File: config.mk
export PLATFORM = asap7
export DESIGN_NAME = unit_test_sequencer
export DESIGN_NICKNAME = d
export VERILOG_FILES = /design/src/rtl/unit_test_sequencer_pkg.sv /design/src/rtl/unit_test_sequencer_sync_2ff.sv /design/src/rtl/unit_test_sequencer.sv
export SDC_FILE = /design/constraint.sdc
export NUM_CORES = 1
export LEC_CHECK = 0
export BUFFER_PORTS_ARGS = -buffer_cell BUFx3_ASAP7_75t_R
export CORE_MARGIN = 3
export CORE_UTILIZATION = 59
export CORNER = BC
export DETAILED_ROUTE_END_ITERATION = 7
export PLACE_DENSITY = 0.92
export SETUP_SLACK_MARGIN = 5.0
export SLEW_MARGIN = 15
export SYNTH_ARGS = -nofsm -noshare
export SYNTH_HDL_FRONTEND = slang
export SYNTH_SLANG_ARGS = --single-unit
File: constraint.sdc
# times in ps, capacitances in fF
create_clock -name clk -period 250 [get_ports clk]
set_input_delay 50 -clock clk [delete_from_list [all_inputs] [get_ports clk]]
set_output_delay 50 -clock clk [all_outputs]
set_load 5 [all_outputs]
File: src/rtl/unit_test_sequencer_pkg.sv
// Shared types for the unit-test sequencer: FSM state encodings and a small
// index-to-one-hot helper used to drive the launch vector.
package unit_test_sequencer_pkg;

    localparam int SEQ_ST_W = 3;

    typedef enum logic [SEQ_ST_W-1:0] {
        SEQ_IDLE   = 3'd0,
        SEQ_LAUNCH = 3'd1,
        SEQ_WAIT   = 3'd2,
        SEQ_NEXT   = 3'd3,
        SEQ_DONE   = 3'd4
    } seq_state_e;

    // One-hot of a test index; callers truncate to their N_TESTS width.
    function automatic logic [31:0] f_onehot(input logic [4:0] idx);
        logic [31:0] v;
        v = 32'd1 << idx;
        return v;
    endfunction

endpackage

File: src/rtl/unit_test_sequencer_sync_2ff.sv
// Two-stage synchroniser bank for level inputs crossing into the clk domain.
// Both stages clear asynchronously with rst_n.
module sync_2ff #(
    parameter int W = 1
) (
    input  logic         clk,
    input  logic         rst_n,
    input  logic [W-1:0] i_d,
    output logic [W-1:0] o_q
);

    logic [W-1:0] r_meta;
    logic [W-1:0] r_sync;

    // Metastability stage followed by the stable output stage.
    always_ff @(posedge clk or negedge rst_n) begin
        if (!rst_n) begin
            r_meta <= '0;
            r_sync <= '0;
        end else begin
            r_meta <= i_d;
            r_sync <= r_meta;
        end
    end

    assign o_q = r_sync;

endmodule

File: src/rtl/unit_test_sequencer.sv
// Initiator of the start/finish unit-test handshake: launches each responder
// in index order, waits for its finish or a timeout, and records the outcome.
module unit_test_sequencer
    import unit_test_sequencer_pkg::*;
#(
    parameter int N_TESTS        = 4,
    parameter int TIMEOUT_CYCLES = 1024,
    localparam int IDX_W = ($clog2(N_TESTS) > 0) ? $clog2(N_TESTS) : 1,
    localparam int TMR_W = $clog2(TIMEOUT_CYCLES) + 1
) (
    input  logic               clk,
    input  logic               reset_n,
    input  logic               run,
    input  logic [N_TESTS-1:0] finish,
    output logic [N_TESTS-1:0] start,
    output logic               busy,
    output logic               done,
    output logic [IDX_W-1:0]   cur_idx,
    output logic [N_TESTS-1:0] ok_mask,
    output logic [N_TESTS-1:0] timeout_mask
);

    seq_state_e         r_state;
    logic [N_TESTS-1:0] r_start;
    logic               r_busy;
    logic               r_done;
    logic [IDX_W-1:0]   r_idx;
    logic [TMR_W-1:0]   r_timer;
    logic [N_TESTS-1:0] r_ok;
    logic [N_TESTS-1:0] r_to;

    seq_state_e         w_state_nxt;
    logic [N_TESTS-1:0] w_start_nxt;
    logic [IDX_W-1:0]   w_idx_nxt;
    logic [TMR_W-1:0]   w_timer_nxt;
    logic [N_TESTS-1:0] w_ok_nxt;
    logic [N_TESTS-1:0] w_to_nxt;
    logic               w_busy_nxt;
    logic               w_done_nxt;
    logic [N_TESTS-1:0] w_fin_s;
    logic [N_TESTS-1:0] w_cur_bit;
    logic               w_fin_cur;
    logic               w_last_idx;
    logic               w_timer_exp;

    sync_2ff #(
        .W (N_TESTS)
    ) u_fin_sync (
        .clk   (clk),
        .rst_n (reset_n),
        .i_d   (finish),
        .o_q   (w_fin_s)
    );

    assign w_cur_bit   = N_TESTS'(f_onehot(5'(r_idx)));
    assign w_fin_cur   = |(w_fin_s & w_cur_bit);
    assign w_last_idx  = (r_idx == IDX_W'(N_TESTS - 1));
    assign w_timer_exp = (r_timer == TMR_W'(TIMEOUT_CYCLES - 1));

    // Next-state, launch vector, index, timer and result-mask logic.
    always_comb begin
        w_state_nxt = r_state;
        w_start_nxt = r_start;
        w_idx_nxt   = r_idx;
        w_timer_nxt = r_timer;
        w_ok_nxt    = r_ok;
        w_to_nxt    = r_to;
        case (r_state)
            SEQ_IDLE: begin
                if (run) begin
                    w_state_nxt = SEQ_LAUNCH;
                    w_idx_nxt   = '0;
                    w_ok_nxt    = '0;
                    w_to_nxt    = '0;
                end else begin
                    w_state_nxt = SEQ_IDLE;
                end
            end
            SEQ_LAUNCH: begin
                // A finish already high before launch cannot be a real answer.
                if (w_fin_cur) begin
                    w_to_nxt    = r_to | w_cur_bit;
                    w_state_nxt = SEQ_NEXT;
                end else begin
                    w_start_nxt = w_cur_bit;
                    w_timer_nxt = '0;
                    w_state_nxt = SEQ_WAIT;
                end
            end
            SEQ_WAIT: begin
                w_timer_nxt = r_timer + TMR_W'(1);
                if (w_fin_cur) begin
                    w_ok_nxt    = r_ok | w_cur_bit;
                    w_start_nxt = '0;
                    w_state_nxt = SEQ_NEXT;
                end else if (w_timer_exp) begin
                    w_to_nxt    = r_to | w_cur_bit;
                    w_start_nxt = '0;
                    w_state_nxt = SEQ_NEXT;
                end else begin
                    w_state_nxt = SEQ_WAIT;
                end
            end
            SEQ_NEXT: begin
                if (w_last_idx) begin
                    w_state_nxt = SEQ_DONE;
                end else begin
                    w_idx_nxt   = r_idx + IDX_W'(1);
                    w_state_nxt = SEQ_LAUNCH;
                end
            end
            SEQ_DONE: begin
                if (!run) begin
                    w_state_nxt = SEQ_IDLE;
                end else begin
                    w_state_nxt = SEQ_DONE;
                end
            end
            default: begin
                w_state_nxt = SEQ_IDLE;
                w_start_nxt = '0;
            end
        endcase
        w_busy_nxt = (w_state_nxt != SEQ_IDLE) && (w_state_nxt != SEQ_DONE);
        w_done_nxt = (w_state_nxt == SEQ_DONE);
    end

    // State, timer, index, mask and output registers.
    always_ff @(posedge clk or negedge reset_n) begin
        if (!reset_n) begin
            r_state <= SEQ_IDLE;
            r_start <= '0;
            r_busy  <= 1'b0;
            r_done  <= 1'b0;
            r_idx   <= '0;
            r_timer <= '0;
            r_ok    <= '0;
            r_to    <= '0;
        end else begin
            r_state <= w_state_nxt;
            r_start <= w_start_nxt;
            r_busy  <= w_busy_nxt;
            r_done  <= w_done_nxt;
            r_idx   <= w_idx_nxt;
            r_timer <= w_timer_nxt;
            r_ok    <= w_ok_nxt;
            r_to    <= w_to_nxt;
        end
    end

    assign start        = r_start;
    assign busy         = r_busy;
    assign done         = r_done;
    assign cur_idx      = r_idx;
    assign ok_mask      = r_ok;
    assign timeout_mask = r_to;

endmodule

==> results.sh, run 1 <==
export IMPL_postCtsSetupRepairBufs=0
export IMPL_critPathLaunch="cur_idx[1]"
export IMPL_cts_resized=0
export IMPL_clk_latency_ps=39
export IMPL_place_hpwl_um=398
export IMPL_status="complete, no violations"
export IMPL_tightest_slew_ps=97.1
export IMPL_wirelength_um=527
export IMPL_r2r_slack_ps=34
export IMPL_drc=0
export IMPL_holdBufCountCts=0
export IMPL_area_growth_syn_to_layout_pct=18.4
export IMPL_power_density_nw_per_um2=34200
export IMPL_dr_total_vias=1980
export IMPL_avgRoutedWirePerCell_um=1.73
export IMPL_worstSetupPathType="reg2out"
export IMPL_drv_cap=0
export IMPL_critPathArrivalTime_ps=169
export IMPL_final_max_slew_viol_count=0
export IMPL_ff2ff_path_depth=5
export IMPL_finalSetupViolations=0
export IMPL_ir_worst_vdd_v=0.00580
export IMPL_r2r_start="cur_idx[1]"
export IMPL_dieArea_um2=169
export IMPL_place_ws_ps=39.0
export IMPL_start_kind="flip-flop"
export IMPL_crit_end="cur_idx[1]"
export IMPL_max_freq_mhz=4560
export IMPL_ys_types=34
export IMPL_num_rows=25
export IMPL_die_y_um=13
export IMPL_setup_ws_ps=30.8
export IMPL_avgViaCountPerCell=6.51
export IMPL_track_usage=0.0379
export IMPL_min_path_type="in2reg"
export IMPL_relSlewSlack=0.697
export IMPL_avgSynthCellArea_um2=0.149
export IMPL_finalSetupTns_ps=0
export IMPL_ys_seq_area_frac=0.485
export IMPL_io_buffers=22
export IMPL_synth_seq_cells=37
export IMPL_yosys_warnings=1
export IMPL_place_congestion=0.530
export IMPL_p_leak_nw=15.4
export IMPL_grt_pass1_vias=1753
export IMPL_synth_top_area_frac=0.485
export IMPL_synth_flop_cell="DFFASRHQNx1"
export IMPL_initial_core_util=0.615
export IMPL_r2r_end="start[0]"
export IMPL_fin_skew_ps=3.19
export IMPL_critPathCaptureType="output pin"
export IMPL_synth_area_top_cells="DFFASRHQNx1 49%, OR3x1 5.1%, INVx1 4.5%, OA31x2 3.8%, AO21x1 3.6%"
export IMPL_grt_first_pass_wirelength_um=824
export IMPL_cts_tree="done"
export IMPL_worst_ep_required_time_ps=200
export IMPL_grt_max_degree=38
export IMPL_synth_top_area_cell="DFFASRHQNx1"
export IMPL_hold_violations=0
export IMPL_cts_root_buf="BUFx2"
export IMPL_diodes=0
export IMPL_io_pins=23
export IMPL_clk_pin_slew_ps=25
export IMPL_synth_area_um2=28.9
export IMPL_async_flop_share=1.00
export IMPL_drt_pass1_iterations=2
export IMPL_synthTopCellsByCount="37 x DFFASRHQNx1, 30 x INVx1, 17 x OR3x1"
export IMPL_rsz0062_at_grt="no"
export IMPL_die_x_um=13
export IMPL_yosysMostFrequentCell="DFFASRHQNx1"
export IMPL_period_share=0.877
export IMPL_drive_above_1_share=0.268
export IMPL_synthCells=194
export IMPL_finalCriticalPeriod_ps=219
export IMPL_cts_buffers=5
export IMPL_final_nets=260
export IMPL_path_max_fanout=12
export IMPL_cts_num_sinks=37
export IMPL_core_um2=47.0
export IMPL_ant_nets=0
export IMPL_clockBufferDepth=2
export IMPL_drt_iter0_drc=56
export IMPL_htree_levels=2
export IMPL_overflow=0
[power breakdown]
group          switching [mW]  internal (mW)
combinational           0.379          0.287
clock                  0.0736         0.0897
sequential             0.0650          0.276
total                   0.518          0.653
[final cells by class]
type | count | area, µm²
Fill cell | 245 | 12.8
Multi-Input combinational cell | 111 | 12.2
Tie cell | 37 | 1.62
Inverter | 33 | 1.55
Sequential cell | 37 | 14.0
Clock buffer | 8 | 0.948
Tap cell | 50 | 1.46
Timing Repair Buffer | 28 | 2.45
[metrics by stage]
stage          hold slack [ps]  std cells  cell area [µm²]   util  total power [mW]
2_1_floorplan             30.8        230             30.5      -             0.906
6_report                  5.84        304             34.2  0.728              1.17
3_5_place_dp              31.2        296             33.3  0.708              1.01
3_3_place_gp              31.0        296             33.3  0.708              1.01
5_1_grt                   3.47        304             34.2  0.728              1.21
4_1_cts                   5.75        304             34.2  0.728              1.17
[worst min path at each step]
stage	start	endpoint	slack, ps	cells past startpoint
after global placement	u_fin_sync.r_meta[1]	u_fin_sync.o_q[1]	31	1
final	finish[3]	u_fin_sync.r_meta[3]	6	1
after floorplan	u_fin_sync.r_meta[0]	u_fin_sync.o_q[0]	31	1
after CTS	finish[3]	u_fin_sync.r_meta[3]	6	1
after global routing	finish[3]	u_fin_sync.r_meta[3]	3	1
after detailed placement	u_fin_sync.r_meta[1]	u_fin_sync.o_q[1]	31	1
[cells in the final DEF, fill, tap and decap left out, types with 2 or more instances in the layout]
cell,n
AND2x2,8
AOI21x1,7
AO211x2,2
AO21x2,2
TIEHIx1,37
OR3x1,17
OA31x2,5
NAND2x1,7
DFFASRHQNx1,37
OR5x1,2
AND3x1,11
INVx1,30
OAI22x1,4
BUFx2,5
OAI21x1,5
BUFx8,2
OR4x1,10
BUFx3,28
OA211x2,2
AND4x1,2
AO21x1,12
OA21x2,6
[registers in the layout (all words and copies together), names as in the netlist]
register and flops:
busy 1, cur_idx 2, done 1, ok_mask 4, r_state 2, r_timer 11
start 4, timeout_mask 4, u_fin_sync.o_q 4, u_fin_sync.r_meta 4
[logic make-up (layout without fill, tap and decap cells)]
logic type             Yosys count  count (layout)  synth area share
AND/OR/NAND/NOR                 61              61             0.201
buffers and inverters           45              69            0.0918
AO/OA/AOI/OAI                   50              50             0.220
flip-flops                      37              37             0.485
other                            1              37           0.00151
[metal layers]
layer / routed length (µm) / part of all wire / global-route usage / up-vias
M7: 0 / 0 / 0 / -
M6: 0 / 0 / 0 / 0
M5: 11 / 0.021 / 0.00993 / 0
M4: 65 / 0.12 / 0.0171 / 16
M3: 263 / 0.50 / 0.0770 / 132
M2: 186 / 0.35 / 0.0793 / 1083
M1: - / - / - / 749
[critical path, stage by stage (launching register included)]
cell         delay (ps)
DFFASRHQNx1          72
INVx1                32
BUFx3                24
(Power assumes the default switching activity.)
==> inputs of run 2 (changes only) <==
--- a/config.mk
+++ b/config.mk
@@ -6,6 +6,7 @@
 export NUM_CORES = 1
 export LEC_CHECK = 0
 export BUFFER_PORTS_ARGS = -buffer_cell BUFx3_ASAP7_75t_R
+export CAP_MARGIN = 20
 export CORE_MARGIN = 3
 export CORE_UTILIZATION = 59
 export CORNER = BC
==> constraint.sdc (replaced) <==
# times in ps, capacitances in fF
create_clock -name clk -period 220 [get_ports clk]
set_input_delay 44 -clock clk [delete_from_list [all_inputs] [get_ports clk]]
set_output_delay 44 -clock clk [all_outputs]
set_load 5 [all_outputs]
==> run 2 against run 1 <==
  * Sequential power up 9.4%
  * Critical path depth up 4
  * Utilization up 1.7 points
  * Worst hold slack better by 3.3 ps
  * Wire length up 1.5%
  * Critical endpoint is now start[3]
==> results.sh, run 2 (synthesis results as in run 1) <==
export IMPL_grt_max_degree=38
export IMPL_cpPeakStageDelay_ps=50
export IMPL_io_buffers=22
export IMPL_clk_latency_ps=40
export IMPL_start_kind="flip-flop"
export IMPL_cp_depth=6
export IMPL_drc=0
export IMPL_period_share=0.945
export IMPL_wirelength_um=535
export IMPL_drt_pass1_iterations=3
export IMPL_clk_pin_slew_ps=27
export IMPL_tightest_slew_ps=86.8
export IMPL_fin_skew_ps=4.17
export IMPL_drv_cap=0
export IMPL_avgViaCountPerCell=6.14
export IMPL_p_switching_mw=0.600
export IMPL_pwr_share_clk=0.110
export IMPL_critPathLaunch="cur_idx[0]"
export IMPL_hold_violations=0
export IMPL_drt_iter0_drc=115
export IMPL_p_leak_nw=16.2
export IMPL_final_nets=272
export IMPL_place_hpwl_um=415
export IMPL_top_register="r_timer"
export IMPL_swShare=0.454
export IMPL_combPwrFrac=0.607
export IMPL_ir_worst_vdd_v=0.00674
export IMPL_dieArea_um2=169
export IMPL_ant_nets=0
export IMPL_num_rows=25
export IMPL_path_buf_inv=2
export IMPL_crit_end="start[3]"
export IMPL_avgRoutedWirePerCell_um=1.69
export IMPL_cts_tree="done"
export IMPL_overflow=0
export IMPL_regArea_um2=14.0
export IMPL_ff2ff_path_depth=6
export IMPL_finalSetupViolations=0
export IMPL_rsz0062_at_grt="no"
export IMPL_min_path_type="in2async"
export IMPL_finalSetupTns_ps=0
export IMPL_status="complete, no violations"
export IMPL_max_freq_mhz=4810
export IMPL_layout_common_cells="37 x DFFASRHQNx1, 37 x TIEHIx1, 35 x BUFx3, 30 x INVx1, 17 x OR3x1"
export IMPL_worst_ep_required_time_ps=247
export IMPL_area_growth_syn_to_layout_pct=21.2
export IMPL_drive_above_1_share=0.301
export IMPL_die_x_um=13
export IMPL_initial_core_util=0.615
export IMPL_dr_total_vias=1941
export IMPL_clockBufferDepth=2
export IMPL_multi_input_area_um2=12.2
export IMPL_path_max_fanout=10
export IMPL_crit_chain="BUFx3 -> INVx5 -> AOI211x1 -> OA211x2 -> NOR3x2 -> AO21x2"
export IMPL_core_um2=47.0
export IMPL_critPathArrivalTime_ps=235
export IMPL_power_density_nw_per_um2=37700
export IMPL_die_y_um=13
export IMPL_diodes=0
export IMPL_r2r_start="cur_idx[0]"
export IMPL_cts_buffers=5
export IMPL_io_pins=23
export IMPL_htree_levels=2
export IMPL_r2r_slack_ps=12
export IMPL_num_fill_cells=247
export IMPL_pwr_share_seq=0.283
export IMPL_grt_first_pass_wirelength_um=854
export IMPL_grt_pass1_vias=1813
export IMPL_track_usage=0.0391
export IMPL_cts_num_sinks=37
export IMPL_critPathCaptureType="flip-flop"
export IMPL_largest_register_ffs=11
export IMPL_p_int_mw=0.721
export IMPL_critPathSlowestCell="DFFASRHQNx1"
export IMPL_cts_root_buf="BUFx2"
export IMPL_r2r_end="start[3]"
export IMPL_place_congestion=0.554
export IMPL_final_max_slew_viol_count=0
export IMPL_holdWs_ps=9.12
export IMPL_cp_top_family="compound AO/OA/AOI/OAI gates"
export IMPL_relSlewSlack=0.729
export IMPL_worstSetupPathType="reg2reg"
export IMPL_finalCriticalPeriod_ps=208
==> run 2: worst min path at each step <==
stage,startpoint,to,slack (ps),depth (start not counted)
2_1_floorplan,reset_n,busy,27,0
3_3_place_gp,u_fin_sync.r_meta[1],u_fin_sync.o_q[1],31,1
3_5_place_dp,u_fin_sync.r_meta[0],u_fin_sync.o_q[0],31,1
4_1_cts,reset_n,timeout_mask[2],11,1
5_1_grt,reset_n,ok_mask[0],9,1
6_report,reset_n,ok_mask[0],9,1
==> run 2: area by class of cell <==
type,instances,area share
inverters,33,0.0441
well taps,50,0.0416
tie cells,37,0.0462
repair buffers,40,0.0999
clock inverters,2,0.00458
multi-input cells,111,0.348
clock buffers,6,0.0154
flip-flops and latches,37,0.400
==> run 2: power groups by stage <==
stage               Combinational [mW]  Sequential, mW  Clock [mW]
finish                           0.802           0.373       0.145
global route                     0.837           0.378       0.156
CTS                              0.787           0.383       0.146
detailed placement               0.784           0.390           0
global placement                 0.775           0.387           0
floorplan                        0.662           0.367           0
==> run 2: per-layer routing <==
layer  vias to the layer above  GRT usage  wire length, µm
M1                         772          -                -
M2                        1055     0.0813              197
M3                          98     0.0813              272
M4                          16     0.0171               55
M5                           0    0.00920                9
M6                           0          0                0
M7                           -          0                0
==> run 2: what timing repair did <==
item,4_1_cts,5_1_grt
setup buffers,0,1
resized for setup,0,0
hold endpoints to repair,4,0
endpoints found under the setup margin,0,1
hold buffers,4,0
==> run 2: through the flow <==
step / utilization / instances / cell area [µm²] / setup WS, ps / total power [mW]
after global placement: 0.721 / 303 / 33.9 / 19.7 / 1.16
after CTS: 0.742 / 315 / 34.9 / 10.3 / 1.32
after floorplan: - / 230 / 30.5 / 15.6 / 1.03
after detailed placement: 0.721 / 303 / 33.9 / 17.3 / 1.17
final: 0.745 / 316 / 35.0 / 12.1 / 1.32
after global routing: 0.745 / 316 / 35.0 / 5.13 / 1.37
==> run 2: worst register-to-register path, stage delays in order (launching register included) <==
cell and delay (ps):
DFFASRHQNx1 50, BUFx3 23, INVx5 12, AOI211x1 33, OA211x2 45, NOR3x2 17
AO21x2 17
